<file path="src/rtl/flt_stream_pkg.sv">
// Shared helpers for the clock-enable stream controller: counter/pointer
// widths and the LATENCY/BUF_DEPTH legality rule.
package flt_stream_pkg;

    // Bits needed to count from 0 up to and including n.
    function automatic int cnt_width(input int n);
        return $clog2(n + 1);
    endfunction

    // Bits needed to address n entries (at least one bit).
    function automatic int ptr_width(input int n);
        return (n > 1) ? $clog2(n) : 1;
    endfunction

    // The buffer must hold every in-flight token plus one, or the stream
    // could deadlock with a full pipeline and no room to land its output.
    function automatic bit cfg_legal(input int latency, input int buf_depth);
        return (latency >= 1) && (buf_depth >= latency + 1);
    endfunction

endpackage

</file>
<file path="src/rtl/flt_stream_fifo.sv">
// First-word-fall-through skid FIFO: synchronous write, asynchronous read,
// pointers wrap at DEPTH-1 so any depth is legal.
module flt_stream_fifo
    import flt_stream_pkg::*;
#(
    parameter int DEPTH = 18,
    parameter int WIDTH = 16
) (
    input  logic             clk,
    input  logic             rst_n,
    input  logic             push,
    input  logic [WIDTH-1:0] push_data,
    input  logic             pop,
    output logic             head_valid,
    output logic [WIDTH-1:0] head_data
);

    localparam int PTR_W = ptr_width(DEPTH);
    localparam int CNT_W = cnt_width(DEPTH);
    localparam logic [PTR_W-1:0] PTR_LAST = PTR_W'(DEPTH - 1);

    logic [WIDTH-1:0] mem [DEPTH];
    logic [PTR_W-1:0] wr_ptr;
    logic [PTR_W-1:0] rd_ptr;
    logic [CNT_W-1:0] fifo_cnt;

    function automatic logic [PTR_W-1:0] ptr_inc(input logic [PTR_W-1:0] p);
        return (p == PTR_LAST) ? '0 : p + PTR_W'(1);
    endfunction

    // Capture the incoming word at the write pointer.
    // NOTE: storage has no reset; only the pointers and count define which
    // entries are live, so clearing the array would just cost reset fan-out.
    // NOTE: state is updated with non-blocking assignments so every register
    // samples pre-edge values regardless of block ordering.
    always_ff @(posedge clk) begin
        if (push) begin
            mem[wr_ptr] <= push_data;
        end
    end

    // Advance pointers and track fill level; push and pop together leave the count unchanged.
    always_ff @(posedge clk or negedge rst_n) begin
        if (!rst_n) begin
            wr_ptr   <= '0;
            rd_ptr   <= '0;
            fifo_cnt <= '0;
        end else begin
            if (push) begin
                wr_ptr <= ptr_inc(wr_ptr);
            end
            if (pop) begin
                rd_ptr <= ptr_inc(rd_ptr);
            end
            fifo_cnt <= fifo_cnt + CNT_W'(push) - CNT_W'(pop);
        end
    end

    assign head_valid = (fifo_cnt != '0);
    assign head_data  = mem[rd_ptr];

endmodule

</file>
<file path="src/rtl/flt_aclken_stream_ctrl.sv">
// Valid/ready adapter around a fixed-latency clock-enabled pipeline. Drives
// the pipeline enable, tracks in-flight tokens with a valid chain, and lands
// the pipeline output in a skid FIFO sized by a credit count.
module flt_aclken_stream_ctrl
    import flt_stream_pkg::*;
#(
    parameter int LATENCY    = 16,
    parameter int DATA_WIDTH = 16,
    parameter int BUF_DEPTH  = 18
) (
    input  logic                              clk,
    input  logic                              rst_n,
    input  logic                              s_valid,
    output logic                              s_ready,
    output logic                              aclken,
    input  logic [DATA_WIDTH-1:0]             pipe_dout,
    output logic                              m_valid,
    output logic [DATA_WIDTH-1:0]             m_data,
    input  logic                              m_ready,
    output logic [cnt_width(BUF_DEPTH)-1:0]   occupancy
);

    localparam int OCC_W = cnt_width(BUF_DEPTH);
    localparam logic [OCC_W-1:0] OCC_MAX = OCC_W'(BUF_DEPTH);

    if (!cfg_legal(LATENCY, BUF_DEPTH)) begin : g_cfg_error
        $error("flt_aclken_stream_ctrl: BUF_DEPTH must be at least LATENCY+1");
    end

    logic               run;
    logic               en;
    logic [LATENCY-1:0] vld;
    logic [OCC_W-1:0]   occ;
    logic               wr;
    logic               rd;

    // Hold the pipeline frozen for the first cycle out of reset.
    always_ff @(posedge clk or negedge rst_n) begin
        if (!rst_n) begin
            run <= 1'b0;
        end else begin
            run <= 1'b1;
        end
    end

    // Credits gate the pipeline: never launch a token the FIFO could not absorb.
    assign en      = run & (occ < OCC_MAX);
    assign aclken  = en;
    assign s_ready = en;

    // Valid chain mirrors the pipeline stages and moves only when they do.
    always_ff @(posedge clk or negedge rst_n) begin
        if (!rst_n) begin
            vld <= '0;
        end else if (en) begin
            vld[0] <= s_valid;
            for (int i = 1; i < LATENCY; i++) begin
                vld[i] <= vld[i-1];
            end
        end
    end

    // Landing a word in the FIFO coincides with the edge that shifts it out of the delay line.
    assign wr = en & vld[LATENCY-1];
    assign rd = m_valid & m_ready;

    // Credit count: in-flight plus buffered; a FIFO write is a transfer, not a change.
    always_ff @(posedge clk or negedge rst_n) begin
        if (!rst_n) begin
            occ <= '0;
        end else begin
            occ <= occ + OCC_W'(en & s_valid) - OCC_W'(rd);
        end
    end

    assign occupancy = occ;

    flt_stream_fifo #(
        .DEPTH (BUF_DEPTH),
        .WIDTH (DATA_WIDTH)
    ) u_fifo (
        .clk        (clk),
        .rst_n      (rst_n),
        .push       (wr),
        .push_data  (pipe_dout),
        .pop        (rd),
        .head_valid (m_valid),
        .head_data  (m_data)
    );

endmodule

</file>
<file path="config.mk">
export PLATFORM = asap7
export DESIGN_NAME = flt_aclken_stream_ctrl
export DESIGN_NICKNAME = d
export VERILOG_FILES = /design/src/rtl/flt_stream_pkg.sv /design/src/rtl/flt_stream_fifo.sv /design/src/rtl/flt_aclken_stream_ctrl.sv
export SDC_FILE = /design/constraint.sdc
export NUM_CORES = 1
export LEC_CHECK = 0
export ABC_AREA = 0
export BUFFER_PORTS_ARGS = -buffer_cell BUFx2_ASAP7_75t_R
export CAP_MARGIN = 20
export CORE_MARGIN = 1
export CORE_UTILIZATION = 55
export CORNER = TC
export DETAILED_ROUTE_END_ITERATION = 12
export HOLD_SLACK_MARGIN = 6.0
export MAX_ROUTING_LAYER = M5
export PLACE_DENSITY = 0.86
export SYNTH_ARGS = -nofsm -noshare
export SYNTH_HDL_FRONTEND = slang
export SYNTH_HIERARCHICAL = 1
export SYNTH_MINIMUM_KEEP_SIZE = 0
export SYNTH_SLANG_ARGS = --single-unit
</file>
<file path="constraint.sdc">
# times in ps, capacitances in fF
create_clock -name clk -period 490 [get_ports clk]
set_clock_uncertainty 20 [all_clocks]
set_input_delay 24.5 -clock clk [delete_from_list [all_inputs] [get_ports clk]]
set_output_delay 24.5 -clock clk [all_outputs]
set_load 5 [all_outputs]
</file>
<file path="asap7_excerpts/config.mk">
# From asap7/config.mk (excerpt)
# The design's config.mk overrides what is set with ?=.
export DONT_USE_CELLS          = *x1p*_ASAP7* *xp*_ASAP7*
export DONT_USE_CELLS          += SDF* ICG*
export MIN_ROUTING_LAYER       ?= M2
export MIN_CLK_ROUTING_LAYER   ?= M4
export MAX_ROUTING_LAYER       ?= M7
</file>
<file path="asap7_excerpts/tech.lef">
# From asap7/lef/asap7_tech_1x_201209.lef (excerpt)
LAYER M2
  TYPE ROUTING ;
  DIRECTION HORIZONTAL ;
  WIDTH 0.018 ;
  PITCH 0.045 0.036 ;
END M2
LAYER M3
  TYPE ROUTING ;
  DIRECTION VERTICAL ;
  PITCH 0.036 ;
  WIDTH 0.018 ;
END M3
LAYER M4
  TYPE ROUTING ;
  DIRECTION HORIZONTAL ;
  PITCH 0.048 ;
  WIDTH 0.024 ;
END M4
LAYER M5
  TYPE ROUTING ;
  DIRECTION VERTICAL ;
  PITCH 0.048 ;
  WIDTH 0.024 ;
END M5
LAYER M6
  TYPE ROUTING ;
  DIRECTION HORIZONTAL ;
  PITCH 0.064 ;
  WIDTH 0.032 ;
END M6
LAYER M7
  TYPE ROUTING ;
  DIRECTION VERTICAL ;
  PITCH 0.064 ;
  WIDTH 0.032 ;
  TYPE ROUTING ;
  DIRECTION VERTICAL ;
END M7
# From asap7/lef/asap7sc7p5t_28_R_1x_220121a.lef (excerpt)
SITE asap7sc7p5t
  CLASS CORE ;
  SIZE 0.054 BY 0.270 ;
END asap7sc7p5t
</file>
<file path="asap7_excerpts/setRC.tcl">
# From asap7/setRC.tcl (excerpt)
# Resistance in kohm and capacitance in fF, per um of wire. Final timing uses extracted values instead.
set_layer_rc -layer M2 -resistance 4.62311E-02 -capacitance 1.84542E-01
set_layer_rc -layer M3 -resistance 3.63251E-02 -capacitance 1.53955E-01
set_layer_rc -layer M4 -resistance 2.03083E-02 -capacitance 1.89434E-01
set_layer_rc -layer M5 -resistance 1.93005E-02 -capacitance 1.71593E-01
set_layer_rc -layer M6 -resistance 1.18619E-02 -capacitance 1.76146E-01
set_layer_rc -layer M7 -resistance 1.25311E-02 -capacitance 1.47030E-01
set_wire_rc -signal -resistance 3.23151E-02 -capacitance 1.73323E-01
set_wire_rc -clock -resistance 5.13971E-02 -capacitance 1.44549E-01
</file>
<file path="asap7_excerpts/cells.lib">
/* Parts of the Liberty data used for synthesis and timing (excerpt, values as in the source). It
   holds, for a selection of cell families, the type with the most total area after synthesis (run
   1). It also covers part of the worst setup path after layout (run 1). Delay tables are given for
   some arcs of that path. Of an arc's conditions, only those that set its delay on the path are
   kept. All files have the units and conditions of the first. Other cells, attributes and tables
   are omitted. */
/* asap7/lib/NLDM/asap7sc7p5t_AO_RVT_TT_nldm_211120.lib.gz */
library (asap7sc7p5t_AO_RVT_TT_nldm_211120) {
  delay_model : table_lookup;
  capacitive_load_unit (1,ff);
  leakage_power_unit : "1pW";
  time_unit : "1ps";
  voltage_unit : "1V";
  nom_temperature : 25;
  nom_voltage : 0.7;
  operating_conditions (PVT_0P7V_25C) {
    process : 1;
    temperature : 25;
    voltage : 0.7;
  }
  lu_table_template (delay_template_7x7_x1) {
    variable_1 : input_net_transition;
    variable_2 : total_output_net_capacitance;
  }
  cell (AO21x1_ASAP7_75t_R) {
    area : 0.08748;
    leakage_power () {
      value : 121.333;
    }
    pin (Y) {
      direction : output;
      function : "(A1 * A2) + (B)";
    }
    pin (A1) {
      direction : input;
      capacitance : 0.556025;
    }
    pin (A2) {
      direction : input;
      capacitance : 0.57002;
    }
    pin (B) {
      direction : input;
      capacitance : 0.570737;
    }
  }
  cell (AO222x2_ASAP7_75t_R) {
    area : 0.17496;
    pin (Y) {
      direction : output;
      function : "(A1 * A2) + (B1 * B2) + (C1 * C2)";
      timing () {
        related_pin : "C1";
        timing_sense : positive_unate;
        timing_type : combinational;
        when : "(A1 * !A2 * B1 * !B2 * C2)";
        cell_fall (delay_template_7x7_x1) {
          index_1 ("5, 10, 20, 40, 80, 160, 320");
          index_2 ("1.44, 2.88, 5.76, 11.52, 23.04, 46.08, 92.16");
          values ( \
            "39.7937, 44.2046, 51.1483, 62.536, 82.5935, 120.617, 195.692", \
            "40.8911, 45.2972, 52.2384, 63.6268, 83.6851, 121.735, 196.794", \
            "43.3995, 47.8079, 54.7356, 66.1397, 86.1966, 124.229, 199.31", \
            "49.567, 53.6607, 60.6761, 72.2438, 92.067, 130.113, 205.174", \
            "60.2962, 64.7998, 71.7452, 83.316, 103.385, 141.397, 216.51", \
            "76.6202, 81.4245, 88.7218, 100.46, 120.825, 159.231, 234.214", \
            "99.3026, 104.604, 112.408, 124.583, 145.191, 183.534, 258.91" \
          );
        }
      }
    }
    pin (A1) {
      direction : input;
      capacitance : 0.547959;
    }
    pin (A2) {
      direction : input;
      capacitance : 0.514666;
    }
    pin (B1) {
      direction : input;
      capacitance : 0.544398;
    }
    pin (B2) {
      direction : input;
      capacitance : 0.499046;
    }
    pin (C1) {
      direction : input;
      capacitance : 0.589144;
    }
    pin (C2) {
      direction : input;
      capacitance : 0.545787;
    }
  }
}
/* asap7/lib/NLDM/asap7sc7p5t_INVBUF_RVT_TT_nldm_220122.lib.gz */
library (asap7sc7p5t_INVBUF_RVT_TT_nldm_211120) {
  lu_table_template (delay_template_7x7_x1) {
    variable_1 : input_net_transition;
    variable_2 : total_output_net_capacitance;
  }
  cell (BUFx2_ASAP7_75t_R) {
    area : 0.0729;
    pin (Y) {
      direction : output;
      function : "A";
      timing () {
        related_pin : "A";
        timing_sense : positive_unate;
        timing_type : combinational;
        cell_rise (delay_template_7x7_x1) {
          index_1 ("5, 10, 20, 40, 80, 160, 320");
          index_2 ("1.44, 2.88, 5.76, 11.52, 23.04, 46.08, 92.16");
          values ( \
            "17.1391, 20.4947, 26.5415, 38.1179, 60.9729, 106.576, 197.685", \
            "18.9382, 22.2233, 28.3809, 39.8884, 62.7182, 108.327, 199.436", \
            "22.2077, 25.515, 31.5351, 43.0399, 65.9169, 111.526, 202.637", \
            "27.6291, 31.04, 37.1229, 48.6769, 71.4952, 117.088, 208.215", \
            "34.9755, 38.488, 44.615, 56.2311, 79.1033, 124.755, 215.846", \
            "44.65, 48.4698, 54.6971, 66.3408, 89.2373, 135.164, 226.117", \
            "56.8816, 61.3067, 67.9985, 79.7046, 102.412, 148.057, 239.265" \
          );
        }
      }
    }
    pin (A) {
      direction : input;
      capacitance : 0.534279;
    }
  }
}
/* asap7/lib/NLDM/asap7sc7p5t_OA_RVT_TT_nldm_211120.lib.gz */
library (asap7sc7p5t_OA_RVT_TT_nldm_211120) {
  cell (OA21x2_ASAP7_75t_R) {
    area : 0.10206;
    leakage_power () {
      value : 177.822;
    }
    pin (Y) {
      direction : output;
      function : "(A1 * B) + (A2 * B)";
    }
    pin (A1) {
      direction : input;
      capacitance : 0.554684;
    }
    pin (A2) {
      direction : input;
      capacitance : 0.584891;
    }
    pin (B) {
      direction : input;
      capacitance : 0.572654;
    }
  }
}
/* asap7/lib/NLDM/asap7sc7p5t_SEQ_RVT_TT_nldm_220123.lib */
library (asap7sc7p5t_SEQ_RVT_TT_nldm_220123) {
  lu_table_template (delay_template_7x7) {
    variable_1 : input_net_transition;
    variable_2 : total_output_net_capacitance;
  }
  cell (DFFASRHQNx1_ASAP7_75t_R) {
    area : 0.37908;
    pin (QN) {
      direction : output;
      function : "IQN";
      timing () {
        related_pin : "CLK";
        timing_sense : non_unate;
        timing_type : rising_edge;
        cell_fall (delay_template_7x7) {
          index_1 ("5, 10, 20, 40, 80, 160, 320");
          index_2 ("0.72, 1.44, 2.88, 5.76, 11.52, 23.04, 46.08");
          values ( \
            "52.3163, 58.133, 67.2161, 80.6453, 102.26, 141.037, 216.121", \
            "54.0278, 59.8579, 68.9454, 82.3745, 103.994, 142.767, 217.848", \
            "57.3852, 63.2169, 72.3062, 85.7377, 107.359, 146.133, 221.215", \
            "63.0432, 68.8819, 77.9739, 91.4094, 113.046, 151.79, 226.828", \
            "71.2421, 77.1001, 86.1947, 99.6339, 121.274, 160.028, 235.072", \
            "82.509, 88.3227, 97.4044, 110.844, 132.466, 171.227, 246.26", \
            "97.6352, 103.419, 112.47, 125.896, 147.549, 186.348, 261.403" \
          );
        }
      }
    }
    pin (CLK) {
      direction : input;
      capacitance : 0.462899;
    }
    pin (D) {
      direction : input;
      capacitance : 0.561679;
    }
    pin (RESETN) {
      direction : input;
      capacitance : 0.73979;
    }
    pin (SETN) {
      direction : input;
      capacitance : 1.07945;
    }
    ff (IQN,IQNN) {
      clear : "!SETN";
      clocked_on : "CLK";
      next_state : "!D";
      preset : "!RESETN";
    }
  }
  cell (DFFHQNx1_ASAP7_75t_R) {
    area : 0.2916;
    leakage_power () {
      value : 229.737;
    }
    pin (QN) {
      direction : output;
      function : "IQN";
    }
    pin (CLK) {
      direction : input;
      capacitance : 0.474736;
    }
    pin (D) {
      direction : input;
      capacitance : 0.558822;
    }
    ff (IQN,IQNN) {
      clocked_on : "CLK";
      next_state : "!D";
    }
  }
}
/* asap7/lib/NLDM/asap7sc7p5t_SIMPLE_RVT_TT_nldm_211120.lib.gz */
library (asap7sc7p5t_SIMPLE_RVT_TT_nldm_211120) {
  cell (NAND2x1_ASAP7_75t_R) {
    area : 0.08748;
    leakage_power () {
      value : 91.2355;
    }
    pin (Y) {
      direction : output;
      function : "(!A) + (!B)";
    }
    pin (A) {
      direction : input;
      capacitance : 0.990183;
    }
    pin (B) {
      direction : input;
      capacitance : 0.990331;
    }
  }
  cell (NOR2x1_ASAP7_75t_R) {
    area : 0.08748;
    leakage_power () {
      value : 82.0628;
    }
    pin (Y) {
      direction : output;
      function : "(!A * !B)";
    }
    pin (A) {
      direction : input;
      capacitance : 1.00136;
    }
    pin (B) {
      direction : input;
      capacitance : 1.01718;
    }
  }
}
</file>
# Cells and area after synthesis (run 1), for the excerpt's cell types

Cells by type:

| library cell     | count | area (um^2) |
|---|---|---|
| DFFHQNx1         | 288   | 83.981 |
| AO21x1           | 326   | 28.518 |
| NOR2x1           | 214   | 18.721 |
| DFFASRHQNx1      | 37    | 14.026 |
| NAND2x1          | 123   | 10.760 |
| OA21x2           | 83    | 8.471 |
| BUFx2            | 100   | 7.290 |
| AO222x2          | 16    | 2.799 |
| other types (29) | 474   | 45.796 |
| all cells        | 1661  | 220.362 |

# Slew, load and delay along the final worst setup path (run 1)

With extracted wires. A load is pins plus wire; the timer also models wire resistance, so a delay can differ from the table's value at that load.

Path type: register to output
Clock arrival at the launching flip-flop: 96.7 ps

Arcs:

| library cell | arc       | edge in and out | wire delay to the input (ps) | input slew (ps) | load (fF) | cell delay (ps) |
|---|---|---|---|---|---|---|
| DFFASRHQNx1  | CLK -> QN | rise -> fall    | 0.0                          | 16.7            | 8.23      | 93.5 |
| BUFx6f       | A -> Y    | fall -> fall    | 0.6                          | 75.5            | 4.46      | 35.7 |
| BUFx6f       | A -> Y    | fall -> fall    | 1.2                          | 13.5            | 32.12     | 33.8 |
| AND2x2       | B -> Y    | fall -> fall    | 4.0                          | 47.6            | 0.70      | 30.9 |
| AO21x1       | B -> Y    | fall -> fall    | 0.1                          | 8.7             | 0.84      | 22.2 |
| AO222x2      | C1 -> Y   | fall -> fall    | 0.1                          | 11.6            | 1.27      | 40.7 |
| OAI22x1      | A1 -> Y   | fall -> rise    | 0.1                          | 16.3            | 1.01      | 14.2 |
| AO21x2       | B -> Y    | rise -> rise    | 0.1                          | 39.6            | 2.36      | 27.5 |
| BUFx2        | A -> Y    | rise -> rise    | 0.8                          | 18.6            | 5.24      | 29.7 |

Data arrival time: 432.6 ps
Required time: 445.5 ps
Path slack: 12.9 ps

==> metrics.txt, run 1 <==
# TYPE chip_impl_metric gauge
chip_impl_metric{name="stdcell_area",unit="um^2"} 238.1
chip_impl_metric{name="cts.clk_slew.worst_paths",unit="ps"} 17
chip_impl_metric{name="worst_pin_slew",unit="ps"} 177.3
chip_impl_metric{name="rows",unit=""} 73
chip_impl_metric{name="floorplan.die_area",unit="um^2"} 484.7
chip_impl_metric{name="synthArstFlopShare",unit="%"} 11.38
chip_impl_metric{name="timing.critical_path.arrival",unit="ps"} 433
chip_impl_metric{name="antenna_violating_nets_post_route",unit=""} 0
chip_impl_metric{name="setup_violations",unit=""} 0
chip_impl_metric{name="layout_setup_ws",unit="ps"} 12.93
chip_impl_metric{name="worst_skew_pair.late_latency",unit="ps"} 97
chip_impl_metric{name="reg2reg_slack",unit="ps"} 38
chip_impl_info{name="synth_largest_area_cell",value="DFFHQNx1_ASAP7_75t_R"} 1
chip_impl_metric{name="yosys.cell_types.count",unit=""} 37
chip_impl_metric{name="grt_max_degree",unit=""} 115
chip_impl_metric{name="pin_count",unit=""} 44
chip_impl_metric{name="global_route_wire_length_before_repair",unit="um"} 6544
chip_impl_metric{name="core_occupancy_in_the_finished_layout",unit="%"} 60.46
chip_impl_info{name="cts-root-buf",value="BUFx4_ASAP7_75t_R"} 1
chip_impl_metric{name="post_dp_cell_area",unit="um^2"} 218.7
chip_impl_metric{name="fp.dieH",unit="um"} 22.02
chip_impl_info{name="worst_setup_path_end_kind",value="output port"} 1
chip_impl_metric{name="power_density",unit="nW/um^2"} 17580
chip_impl_metric{name="clkSinkCount",unit=""} 325
chip_impl_metric{name="hpwl_after_dpl",unit="um"} 2439
chip_impl_metric{name="final-hold-violation-count",unit=""} 0
chip_impl_metric{name="p_leak",unit="nW"} 208.1
chip_impl_info{name="tritoncts_clock_tree",value="built"} 1
chip_impl_metric{name="pre_cts_ws",unit="ps"} 63.44
chip_impl_metric{name="detail_route.iter0.violations",unit=""} 408
chip_impl_metric{name="max-cap-violations",unit=""} 0
chip_impl_metric{name="track_usage",unit="%"} 13.27
chip_impl_metric{name="synth_xor_area_share",unit="%"} 1.323
chip_impl_metric{name="yosys.area.top_type_share",unit="%"} 38.11
chip_impl_info{name="synthTopCellsByArea",value="DFFHQNx1_ASAP7_75t_R (38%), AO21x1_ASAP7_75t_R (13%), NOR2x1_ASAP7_75t_R (8.5%)"} 1
chip_impl_metric{name="detail_route.first_pass.iterations",unit=""} 4
chip_impl_metric{name="cts_inserted_buffers",unit=""} 39
chip_impl_info{name="min_path_type",value="in2async"} 1
chip_impl_metric{name="route.detailed.vias_per_inst",unit=""} 7.578
chip_impl_info{name="critPathKind",value="reg2out"} 1
chip_impl_metric{name="mappedNetlistArea",unit="um^2"} 220.4
chip_impl_metric{name="place.port_buffers",unit=""} 43
chip_impl_metric{name="critical_path.max_fanout",unit=""} 40
chip_impl_info{name="largest_family_of_logic_cells_by_synthesized_area",value="compound AO/OA/AOI/OAI gates"} 1
chip_impl_metric{name="drt-wirelength-per-cell",unit="um"} 2.195
chip_impl_metric{name="start_util",unit="%"} 55.96
chip_impl_info{name="post_synth_most_frequent_cells",value="AO21x1_ASAP7_75t_R (326), DFFHQNx1_ASAP7_75t_R (288), NOR2x1_ASAP7_75t_R (214)"} 1
chip_impl_metric{name="post_synth_fa_ha_maj_area_fraction",unit="%"} 0.1853
chip_impl_metric{name="max_buffers_root_to_sink",unit=""} 3
chip_impl_info{name="worstReg2RegStart",value="occupancy[3]$_DFF_PN0_"} 1
chip_impl_metric{name="synth_simple_gate_area_share",unit="%"} 20.56
chip_impl_metric{name="ys_seq_area_share",unit="%"} 44.48
chip_impl_info{name="synth_most_common_cell",value="AO21x1_ASAP7_75t_R"} 1
chip_impl_info{name="run_status",value="finished clean"} 1
chip_impl_info{name="synth_top_flop_cell",value="DFFHQNx1_ASAP7_75t_R"} 1
chip_impl_metric{name="r2r.worst_path.cells",unit=""} 8
chip_impl_metric{name="ir_drop_worst_vdd",unit="mV"} 5.412
chip_impl_info{name="critical_path.reg2reg.endpoint",value="u_fifo/mem[2][11]$_DFFE_PP_"} 1
chip_impl_metric{name="postSynthAreaPerCell",unit="um^2"} 0.1327
chip_impl_metric{name="synth-compound-area-share",unit="%"} 26.15
chip_impl_metric{name="number_of_h_tree_branching_levels",unit=""} 2
chip_impl_metric{name="post-route-min-period",unit="ps"} 477.1
chip_impl_metric{name="drt-total-wl",unit="um"} 4218
chip_impl_metric{name="final-max-slew-violation-count",unit=""} 0
chip_impl_metric{name="final.period_utilization",unit="%"} 97.36
chip_impl_metric{name="area_growth_syn_to_layout",unit="%"} 8.039
chip_impl_metric{name="via_count_of_the_first_global_routing_pass",unit=""} 13210
chip_impl_info{name="crit_path_start",value="u_fifo/rd_ptr[0]$_DFFE_PN0P_"} 1
chip_impl_metric{name="coreArea",unit="um^2"} 393.8
chip_impl_metric{name="insertedDiodeCount",unit=""} 0
chip_impl_metric{name="timing.slew.headroom",unit="%"} 44.60
chip_impl_metric{name="globalRoute.totalOverflow",unit=""} 0
chip_impl_info{name="crit_path_end",value="m_data[3]"} 1
chip_impl_metric{name="fraction_of_layout_instances_using_a_drive_strength_above_1",unit="%"} 30.41
chip_impl_metric{name="via_count",unit=""} 14560
chip_impl_metric{name="drcViolationCount",unit=""} 0
chip_impl_metric{name="ys_warn_count",unit=""} 33
chip_impl_metric{name="synth_cells",unit=""} 1661
chip_impl_metric{name="total_power",unit="W"} 0.004185
chip_impl_metric{name="flip_flop_and_latch_count_after_synthesis",unit=""} 325
chip_impl_metric{name="routabilityCongestion",unit=""} 0.6189
chip_impl_metric{name="post_layout_net_count",unit=""} 1769
chip_impl_metric{name="fmax",unit="GHz"} 2.096
chip_impl_metric{name="crit_required",unit="ps"} 446
chip_impl_info{name="crit_path_start_kind",value="register"} 1
chip_impl_metric{name="chipWidth",unit="um"} 22.02
-- cells by family (layout without fill, tap and decap cells) --
kind of cell,count (synthesis),in the layout
xor gates and xnor gates,18,18
buffers and inverters,228,307
AOI/OAI and AO/OA,575,575
DFF,325,325
and+or+nand+nor,511,511
other,2,38
adders and majority gates,2,2
-- stage by stage --
stage | std cells | TNS (ps) | hold slack [ps]
detailed placement | 1753 | 0 | 37.48
global route | 1922 | -1.874 | 8.874
CTS | 1912 | 0 | 6.467
global placement | 1753 | 0 | 36.90
finish | 1922 | 0 | 9.429
floorplan | 1697 | 0 | -16.66
-- how the worst min path moves through the flow --
| stage | slack, ps | endpoint |
|---|---|---|
| 2_1_floorplan | -17 | occupancy[0]$_DFF_PN0_ |
| 3_3_place_gp | 37 | vld[0]$_DFFE_PN0P_ |
| 3_5_place_dp | 37 | vld[0]$_DFFE_PN0P_ |
| 4_1_cts | 6 | u_fifo/mem[6][11]$_DFFE_PP_ |
| 5_1_grt | 9 | u_fifo/mem[0][3]$_DFFE_PP_ |
| 6_report | 9 | occupancy[3]$_DFF_PN0_ |
-- metal layers --
layer | wire, um | global-route usage [%] | part of all wire [%]
M2 | 1568 | 24.98 | 37
M3 | 2035 | 20.73 | 48
M4 | 510 | 1.991 | 12
M5 | 104 | 1.902 | 2.5
M6 | 0 | - | 0
M7 | 0 | - | 0
-- flip-flops by register name, summed over array words and instances (netlist names) --
| signal | count |
|---|---|
| u_fifo/wr_ptr | 5 |
| vld | 16 |
| u_fifo/fifo_cnt | 5 |
| u_fifo/rd_ptr | 5 |
| run | 1 |
| occupancy | 5 |
| u_fifo/mem | 288 |
-- worst max-delay path: stages, from the launching register on --
cell and delay, ps:
DFFASRHQNx1_ASAP7_75t_R 93, BUFx6f_ASAP7_75t_R 36, BUFx6f_ASAP7_75t_R 34, AND2x2_ASAP7_75t_R 31, AO21x1_ASAP7_75t_R 22, AO222x2_ASAP7_75t_R 41, OAI22x1_ASAP7_75t_R 14, AO21x2_ASAP7_75t_R 27
BUFx2_ASAP7_75t_R 30
-- where the power goes --
group	internal (W)	switching (W)	leakage, nW	total, W
Sequential	0.00133	0.000237	71.2	0.00157
Combinational	0.000986	0.000918	122	0.00190
Clock	0.000428	0.000283	15.1	0.000711
Total	0.00275	0.00144	208	0.00419
-- cell usage in the layout (no fill, tap or decap), types with 2 or more instances in the layout --
cell type,count
AO32x1_ASAP7_75t_R,3
BUFx4f_ASAP7_75t_R,9
DFFHQNx1_ASAP7_75t_R,288
OAI22x1_ASAP7_75t_R,16
BUFx2_ASAP7_75t_R,138
BUFx6f_ASAP7_75t_R,5
AOI21x1_ASAP7_75t_R,33
OR3x1_ASAP7_75t_R,6
XNOR2x1_ASAP7_75t_R,2
NAND2x2_ASAP7_75t_R,2
OA21x2_ASAP7_75t_R,83
BUFx8_ASAP7_75t_R,37
INVx5_ASAP7_75t_R,2
BUFx3_ASAP7_75t_R,20
AND3x1_ASAP7_75t_R,42
OAI21x1_ASAP7_75t_R,31
FAx1_ASAP7_75t_R,2
TIEHIx1_ASAP7_75t_R,38
BUFx4_ASAP7_75t_R,7
AO222x2_ASAP7_75t_R,16
XNOR2x2_ASAP7_75t_R,16
INVx2_ASAP7_75t_R,6
NAND2x1_ASAP7_75t_R,123
INVx1_ASAP7_75t_R,70
AND2x4_ASAP7_75t_R,3
OR2x2_ASAP7_75t_R,16
NOR2x1_ASAP7_75t_R,214
AO21x1_ASAP7_75t_R,326
BUFx24_ASAP7_75t_R,3
AND2x2_ASAP7_75t_R,93
AO21x2_ASAP7_75t_R,16
DFFASRHQNx1_ASAP7_75t_R,37
OR4x1_ASAP7_75t_R,2
AND4x2_ASAP7_75t_R,5
OA211x2_ASAP7_75t_R,50
AND4x1_ASAP7_75t_R,2
BUFx10_ASAP7_75t_R,8
-- what timing repair did --
item	4_1_cts	5_1_grt
hold endpoints to repair	334	2
setup buffers	0	4
setup endpoints to repair	0	16
resized for setup	0	17
hold buffers	89	1
-- cell type report --
class / instances / area, um^2
fillers: 1777 / 155.7
clock buffers: 69 / 11.04
well taps: 146 / 4.257
inverters: 76 / 3.455
clock inverters: 1 / 0.1021
flip-flops and latches: 325 / 98.01
multi-input cells: 1106 / 106.3
tie cells: 38 / 1.662
repair buffers: 160 / 13.24
repair inverters: 1 / 0.05832
(Power assumes the default switching activity.)
==> run 2, diff against run 1 <==
- RECOVER_POWER: default -> 25
==> run 2 against run 1 <==
Compared with the run above: hold slack improved by 0.72 ps; first-iteration DRC count decreased by 4.2%; combinational power about the same; setup slack improved by 1.4 ps; final cell count unchanged; die area unchanged; largest cell class unchanged.
==> metrics.txt, run 2 (synthesized netlist as in run 1, its figures left out) <==
# TYPE chip_impl_metric gauge
chip_impl_metric{name="globalRoute.totalOverflow",unit=""} 0
chip_impl_metric{name="final.period_utilization",unit="%"} 97.08
chip_impl_metric{name="detail_route.iter0.violations",unit=""} 391
chip_impl_metric{name="post_layout_net_count",unit=""} 1769
chip_impl_metric{name="filler_cell_count",unit=""} 1784
chip_impl_metric{name="chipWidth",unit="um"} 22.02
chip_impl_info{name="critical-path-slowest-cell",value="DFFASRHQNx1_ASAP7_75t_R"} 1
chip_impl_metric{name="final-max-slew-violation-count",unit=""} 0
chip_impl_metric{name="core_occupancy_in_the_finished_layout",unit="%"} 60.39
chip_impl_metric{name="final-hold-violation-count",unit=""} 0
chip_impl_metric{name="pin_count",unit=""} 44
chip_impl_info{name="top_register_by_number_of_flip_flops",value="u_fifo/mem"} 1
chip_impl_metric{name="insertedDiodeCount",unit=""} 0
chip_impl_metric{name="total_power",unit="W"} 0.004182
chip_impl_metric{name="fp.dieH",unit="um"} 22.02
chip_impl_info{name="layout.cells.most_common",value="AO21x1_ASAP7_75t_R"} 1
chip_impl_metric{name="cp_slowest_stage_delay",unit="ps"} 93
chip_impl_metric{name="crit_buf_inv",unit=""} 3
chip_impl_metric{name="timing.critical_path.arrival",unit="ps"} 431
chip_impl_metric{name="hpwl_after_dpl",unit="um"} 2439
chip_impl_metric{name="drcViolationCount",unit=""} 0
chip_impl_info{name="cts-root-buf",value="BUFx4_ASAP7_75t_R"} 1
chip_impl_metric{name="clkSinkCount",unit=""} 325
chip_impl_info{name="crit_top_cell",value="BUFx6f_ASAP7_75t_R"} 1
chip_impl_metric{name="ir_drop_worst_vdd",unit="mV"} 5.397
chip_impl_metric{name="cts.clk_slew.worst_paths",unit="ps"} 17
chip_impl_metric{name="cts_inserted_buffers",unit=""} 39
chip_impl_metric{name="area_growth_syn_to_layout",unit="%"} 7.927
chip_impl_metric{name="coreArea",unit="um^2"} 393.8
chip_impl_metric{name="start_util",unit="%"} 55.96
chip_impl_info{name="crit_path_start_kind",value="register"} 1
chip_impl_metric{name="global_route_wire_length_before_repair",unit="um"} 6544
chip_impl_metric{name="timing.slew.headroom",unit="%"} 44.90
chip_impl_metric{name="flip_flop_count_of_the_largest_register_all_copies_and_words_added",unit=""} 288
chip_impl_metric{name="fraction_of_layout_instances_using_a_drive_strength_above_1",unit="%"} 30.29
chip_impl_metric{name="antenna_violating_nets_post_route",unit=""} 0
chip_impl_metric{name="m4WireLength",unit="um"} 486
chip_impl_metric{name="post-route-min-period",unit="ps"} 475.7
chip_impl_metric{name="crit_required",unit="ps"} 446
chip_impl_info{name="cp_cell_sequence",value="BUFx6f -> BUFx6f -> AND2x2 -> AO21x1 -> AO222x2 -> OAI22x1 -> AO21x2 -> BUFx2"} 1
chip_impl_metric{name="drt-wirelength-per-cell",unit="um"} 2.198
chip_impl_metric{name="critical_path.max_fanout",unit=""} 40
chip_impl_info{name="run_status",value="finished clean"} 1
chip_impl_metric{name="track_usage",unit="%"} 13.27
chip_impl_metric{name="routedLengthm2",unit="um"} 1592
chip_impl_metric{name="max-cap-violations",unit=""} 0
chip_impl_info{name="worst_setup_path_end_kind",value="output port"} 1
chip_impl_metric{name="worst_pin_slew",unit="ps"} 176.3
chip_impl_metric{name="detail_route.first_pass.iterations",unit=""} 4
chip_impl_metric{name="via_count",unit=""} 14560
chip_impl_info{name="top_library_cells_by_usage_in_the_layout_fill_and_taps_aside",value="AO21x1_ASAP7_75t_R (326), DFFHQNx1_ASAP7_75t_R (288), NOR2x1_ASAP7_75t_R (215)"} 1
chip_impl_info{name="min_path_type",value="in2async"} 1
chip_impl_metric{name="p_leak",unit="nW"} 207.6
chip_impl_info{name="tritoncts_clock_tree",value="built"} 1
chip_impl_info{name="critPathKind",value="reg2out"} 1
chip_impl_metric{name="floorplan.die_area",unit="um^2"} 484.7
chip_impl_metric{name="final-instance-count-excl-fill",unit=""} 1922
chip_impl_metric{name="via_count_of_the_first_global_routing_pass",unit=""} 13210
chip_impl_metric{name="rows",unit=""} 73
chip_impl_metric{name="worst_skew_pair.late_latency",unit="ps"} 97
chip_impl_metric{name="grt_max_degree",unit=""} 115
chip_impl_metric{name="power_density",unit="nW/um^2"} 17590
chip_impl_metric{name="fmax",unit="GHz"} 2.102
chip_impl_metric{name="multi_input_comb_area",unit="um^2"} 106.1
chip_impl_metric{name="drt-total-wl",unit="um"} 4224
chip_impl_metric{name="routabilityCongestion",unit=""} 0.6189
chip_impl_metric{name="m3_wirelength",unit="um"} 2045
chip_impl_metric{name="route.detailed.vias_per_inst",unit=""} 7.576
chip_impl_metric{name="regArea",unit="um^2"} 98.01
chip_impl_metric{name="setup_violations",unit=""} 0
chip_impl_info{name="critical_path.top_delay_family",value="compound AO/OA/AOI/OAI gates"} 1
chip_impl_metric{name="place.port_buffers",unit=""} 43
chip_impl_metric{name="post-place-cells",unit=""} 1753
chip_impl_metric{name="totalNegativeSetupSlack",unit="ps"} 0
chip_impl_metric{name="max_buffers_root_to_sink",unit=""} 3
chip_impl_info{name="largestRegisters",value="u_fifo/mem x288, vld x16"} 1
chip_impl_metric{name="number_of_h_tree_branching_levels",unit=""} 2
-- run 2: area by class of cell --
type	count	area share (%)
timing repair inverter	1	0.02452
clock buffer	69	4.641
tap	146	1.790
inverter	76	1.453
clock inverter	1	0.04291
tie	38	0.6989
multi-input combinational	1106	44.60
timing repair buffer	160	5.542
sequential	325	41.21
-- run 2: worst reg2reg max path, stage delays in order (launching register included) --
cell and delay [ps]:
DFFASRHQNx1_ASAP7_75t_R 83, AO31x2_ASAP7_75t_R 59, NAND2x2_ASAP7_75t_R 21, NOR2x1_ASAP7_75t_R 34
AND3x1_ASAP7_75t_R 44, AND4x2_ASAP7_75t_R 97, NOR2x1_ASAP7_75t_R 45, AO21x1_ASAP7_75t_R 27
BUFx2_ASAP7_75t_R 20
-- run 2: power by group --
group	internal, W	leakage, nW	switching, W
clock network	0.000428	15.1	0.000283
registers	0.00133	71.2	0.000236
logic	0.000984	121	0.000917
total	0.00275	208	0.00144
-- run 2: metrics by stage --
stage	setup slack (ps)	hold slack, ps	cell area (um^2)
after floorplan	37.19	-16.66	221.9
after detailed placement	63.44	37.48	218.7
after global placement	74.36	36.90	218.7
after global routing	-1.281	8.874	237.8
final	14.33	10.15	237.8
after CTS	5.148	6.467	236.4
-- run 2: what timing repair did --
action / 4_1_cts / 5_1_grt
setup buffers: 0 / 4
gates resized for setup: 0 / 17
hold endpoints to repair: 334 / 2
hold buffers: 89 / 1
endpoints found under the setup margin: 0 / 16
-- run 2: worst paths after layout --
path | depth (start not counted) | start | slack [ps] | to
max in group asynchronous | 6 | rst_n | 397 | vld[7]$_DFFE_PN0P_
worst max-delay path | 8 | u_fifo/rd_ptr[0]$_DFFE_PN0P_ | 14 | m_data[3]
worst min register to register | 1 | vld[2]$_DFFE_PN0P_ | 37 | vld[2]$_DFFE_PN0P_
min in group clk | 5 | pipe_dout[3] | 13 | u_fifo/mem[0][3]$_DFFE_PP_
worst min-delay path | 6 | rst_n | 10 | occupancy[3]$_DFF_PN0_
worst max register to register | 8 | occupancy[3]$_DFF_PN0_ | 37 | u_fifo/mem[2][11]$_DFFE_PP_
-- run 2: per-layer routing --
layer  share of wire (%)  track usage, %  vias to the layer above
M7                     0               -                        -
M6                     0               -                        0
M5                   2.4           1.902                        0
M4                    12           1.991                       97
M3                    48           20.73                      865
M2                    38           24.98                     7928
M1                     -               -                     5672
==> run 3, diff against run 2 <==
- ABC_AREA: 0 -> 1
- PLACE_DENSITY: 0.86 -> default
- PLACE_DENSITY_LB_ADDON: default -> 0.12
==> run 3 against run 2 <==
Compared with the run above: final cell count rose by 16%; setup slack gained 5.1 ps; count of clock-buffer cells in the layout is 9 lower; cell area rose by 7.6%; combinational power shrank 2%; power fell by 7.3%; register-to-register slack got worse by 3 ps; critical path type unchanged; critical endpoint is now m_data[12]; largest power group unchanged; highest routed layer unchanged.
==> metrics.txt, run 3 <==
# TYPE chip_impl_metric gauge
chip_impl_metric{name="drt-total-wl",unit="um"} 5263
chip_impl_metric{name="totalNegativeSetupSlack",unit="ps"} 0
chip_impl_metric{name="max-cap-violations",unit=""} 0
chip_impl_metric{name="final.period_utilization",unit="%"} 96.04
chip_impl_metric{name="rows",unit=""} 76
chip_impl_metric{name="insertedDiodeCount",unit=""} 0
chip_impl_metric{name="postSynthAreaPerCell",unit="um^2"} 0.1249
chip_impl_metric{name="post-route-min-period",unit="ps"} 470.6
chip_impl_metric{name="final-hold-violation-count",unit=""} 0
chip_impl_metric{name="antenna_violating_nets_post_route",unit=""} 0
chip_impl_metric{name="floorplan.die_area",unit="um^2"} 518.2
chip_impl_info{name="unrepaired_setup_endpoints_after_global_routing",value="false"} 1
chip_impl_metric{name="coreArea",unit="um^2"} 425.5
chip_impl_info{name="synth_largest_area_cell",value="DFFHQNx1_ASAP7_75t_R"} 1
chip_impl_metric{name="detail_route.first_pass.iterations",unit=""} 3
chip_impl_metric{name="routedLengthm2",unit="um"} 2177
chip_impl_metric{name="worst_skew_pair.late_latency",unit="ps"} 101
chip_impl_metric{name="drcViolationCount",unit=""} 0
chip_impl_info{name="worstHoldStart",value="pipe_dout[0]"} 1
chip_impl_metric{name="m4WireLength",unit="um"} 497
chip_impl_info{name="top_library_cells_by_usage_in_the_layout_fill_and_taps_aside",value="DFFHQNx1_ASAP7_75t_R (288), NOR2x1_ASAP7_75t_R (285), INVx1_ASAP7_75t_R (239)"} 1
chip_impl_info{name="layout.cells.most_common",value="DFFHQNx1_ASAP7_75t_R"} 1
chip_impl_info{name="synth_most_common_cell",value="DFFHQNx1_ASAP7_75t_R"} 1
chip_impl_metric{name="grt_max_degree",unit=""} 71
chip_impl_metric{name="total_power",unit="W"} 0.003875
chip_impl_info{name="largestRegisters",value="u_fifo/mem x288, vld x16"} 1
chip_impl_metric{name="timing.slew.headroom",unit="%"} 36.61
chip_impl_metric{name="hpwl_after_dpl",unit="um"} 3207
chip_impl_metric{name="yosys.cell_types.count",unit=""} 40
chip_impl_metric{name="synthArstFlopShare",unit="%"} 11.38
chip_impl_info{name="synthTopCellsByArea",value="DFFHQNx1_ASAP7_75t_R (35%), NOR2x1_ASAP7_75t_R (11%), AO21x1_ASAP7_75t_R (8.4%)"} 1
chip_impl_metric{name="p_leak",unit="nW"} 205.5
chip_impl_metric{name="via_count",unit=""} 16040
chip_impl_metric{name="routabilityCongestion",unit=""} 0.6142
chip_impl_metric{name="m3_wirelength",unit="um"} 2471
chip_impl_metric{name="cts_inserted_buffers",unit=""} 40
chip_impl_info{name="crit_path_start",value="u_fifo/rd_ptr[0]$_DFFE_PN0P_"} 1
chip_impl_metric{name="drt-wirelength-per-cell",unit="um"} 2.371
chip_impl_info{name="top_layer",value="M5"} 1
chip_impl_info{name="crit_path_start_kind",value="register"} 1
chip_impl_metric{name="post_layout_net_count",unit=""} 2068
chip_impl_info{name="cts-root-buf",value="BUFx4_ASAP7_75t_R"} 1
chip_impl_metric{name="pin_count",unit=""} 44
chip_impl_info{name="post_synth_most_frequent_cells",value="DFFHQNx1_ASAP7_75t_R (288), NOR2x1_ASAP7_75t_R (286), INVx1_ASAP7_75t_R (237)"} 1
chip_impl_metric{name="flip_flop_count_of_the_largest_register_all_copies_and_words_added",unit=""} 288
chip_impl_info{name="worstReg2RegStart",value="occupancy[1]$_DFF_PN0_"} 1
chip_impl_info{name="critical_path.reg2reg.endpoint",value="u_fifo/mem[15][0]$_DFFE_PP_"} 1
chip_impl_metric{name="worst_pin_slew",unit="ps"} 202.8
chip_impl_metric{name="ir_drop_worst_vdd",unit="mV"} 4.622
chip_impl_metric{name="place.port_buffers",unit=""} 43
chip_impl_metric{name="reg2reg_slack",unit="ps"} 33
chip_impl_metric{name="filler_cell_count",unit=""} 2336
chip_impl_metric{name="clkSinkCount",unit=""} 325
chip_impl_metric{name="timing.critical_path.arrival",unit="ps"} 426
chip_impl_metric{name="max_buffers_root_to_sink",unit=""} 3
chip_impl_metric{name="critical_path.max_fanout",unit=""} 70
chip_impl_info{name="run_status",value="finished clean"} 1
chip_impl_metric{name="r2r.worst_path.cells",unit=""} 10
chip_impl_info{name="worstHoldEndpoint",value="u_fifo/mem[12][0]$_DFFE_PP_"} 1
chip_impl_metric{name="detail_route.iter0.violations",unit=""} 226
chip_impl_metric{name="final-max-slew-violation-count",unit=""} 0
chip_impl_metric{name="yosys.area.top_type_share",unit="%"} 35.42
chip_impl_info{name="synth_top_flop_cell",value="DFFHQNx1_ASAP7_75t_R"} 1
chip_impl_metric{name="global_route_wire_length_before_repair",unit="um"} 7948
chip_impl_metric{name="track_usage",unit="%"} 16.21
chip_impl_metric{name="start_util",unit="%"} 55.73
chip_impl_metric{name="area_growth_syn_to_layout",unit="%"} 7.956
chip_impl_metric{name="globalRoute.totalOverflow",unit=""} 0
chip_impl_metric{name="power_density",unit="nW/um^2"} 15140
chip_impl_metric{name="mappedNetlistArea",unit="um^2"} 237.1
chip_impl_metric{name="ys_seq_area_share",unit="%"} 41.33
chip_impl_metric{name="chipWidth",unit="um"} 22.76
chip_impl_info{name="critPathKind",value="reg2out"} 1
chip_impl_metric{name="fmax",unit="GHz"} 2.125
chip_impl_metric{name="fp.dieH",unit="um"} 22.76
chip_impl_info{name="tritoncts_clock_tree",value="built"} 1
chip_impl_metric{name="multi_input_comb_area",unit="um^2"} 116.2
chip_impl_info{name="top_register_by_number_of_flip_flops",value="u_fifo/mem"} 1
chip_impl_metric{name="crit_required",unit="ps"} 446
chip_impl_metric{name="fraction_of_layout_instances_using_a_drive_strength_above_1",unit="%"} 23.11
chip_impl_metric{name="ys_warn_count",unit=""} 33
chip_impl_metric{name="route.detailed.vias_per_inst",unit=""} 7.223
chip_impl_metric{name="number_of_h_tree_branching_levels",unit=""} 2
chip_impl_metric{name="via_count_of_the_first_global_routing_pass",unit=""} 14390
chip_impl_info{name="worst_setup_path_end_kind",value="output port"} 1
chip_impl_metric{name="worst_hold_slack",unit="ps"} 12.34
chip_impl_metric{name="cts.clk_slew.worst_paths",unit="ps"} 16
chip_impl_metric{name="regArea",unit="um^2"} 98.01
chip_impl_metric{name="flip_flop_and_latch_count_after_synthesis",unit=""} 325
chip_impl_metric{name="setup_violations",unit=""} 0
chip_impl_metric{name="min_delay_path_depth",unit=""} 6
chip_impl_info{name="min_path_type",value="in2reg"} 1
chip_impl_metric{name="synth_cells",unit=""} 1898
-- run 3: cell families (layout without fill, tap and decap cells) --
| group | Yosys count | count (layout) | share of synthesized area (%) |
|---|---|---|---|
| DFF | 325 | 325 | 41.33 |
| other | 2 | 38 | 0.03689 |
| adders and majority gates | 3 | 3 | 0.2275 |
| AOI/OAI and AO/OA | 560 | 560 | 23.94 |
| buffers and inverters | 373 | 507 | 9.586 |
| xor gates and xnor gates | 15 | 15 | 1.021 |
| and+or+nand+nor | 620 | 620 | 23.85 |
-- run 3: worst max path at each step --
stage                                         to  depth (start not counted)  slack, ps
floorplan           u_fifo/fifo_cnt[4]$_DFF_PN0_                         11         50
global placement    u_fifo/fifo_cnt[4]$_DFF_PN0_                         10         79
detailed placement  u_fifo/fifo_cnt[4]$_DFF_PN0_                         10         74
CTS                                   m_data[15]                          8       0.08
global route                          m_data[14]                         10          2
finish                                m_data[12]                          9         19
-- run 3: power breakdown --
group	switching (W)	internal, W
clock	0.000280	0.000334
combinational	0.00110	0.000760
sequential	0.000152	0.00125
-- run 3: what timing repair did --
item / CTS / global route
hold endpoints to repair: 202 / 1
endpoints found under the setup margin: 9 / 16
resized for setup: 6 / 1
hold buffers: 103 / 1
setup buffers: 2 / 1
pin swaps: 0 / 1
-- run 3: area by class of cell --
class | count | share of cell area, %
inverter | 246 | 4.272
tap | 152 | 1.732
multi-input combinational | 1198 | 45.40
tie | 38 | 0.6493
sequential | 325 | 38.29
clock inverter | 4 | 0.1139
clock buffer | 60 | 3.429
timing repair buffer | 197 | 6.123
-- run 3: critical path, cell delays in order, from the launching register on --
cell and delay [ps]:
DFFASRHQNx1_ASAP7_75t_R 65, BUFx6f_ASAP7_75t_R 29, BUFx10_ASAP7_75t_R 38, OR2x2_ASAP7_75t_R 46, AOI21x1_ASAP7_75t_R 14, OAI21x1_ASAP7_75t_R 13
NAND2x1_ASAP7_75t_R 22, AOI21x1_ASAP7_75t_R 14, OAI21x1_ASAP7_75t_R 15, BUFx2_ASAP7_75t_R 34
-- run 3: layer usage --
layer | track usage (%) | up-vias
M1 | - | 6209
M2 | 31.23 | 8947
M3 | 24.41 | 784
M4 | 2.620 | 96
M5 | 2.531 | 0
M6 | - | 0
M7 | - | -
-- run 3: through the flow --
step	utilization [%]	area, um^2	cells	setup WS [ps]
floorplan	-	238.7	1934	50.21
global placement	56.20	239.1	2049	79.44
detailed placement	56.20	239.1	2049	73.64
CTS	60.18	256.1	2218	0.07713
global route	60.16	256.0	2220	2.353
finish	60.16	256.0	2220	19.41
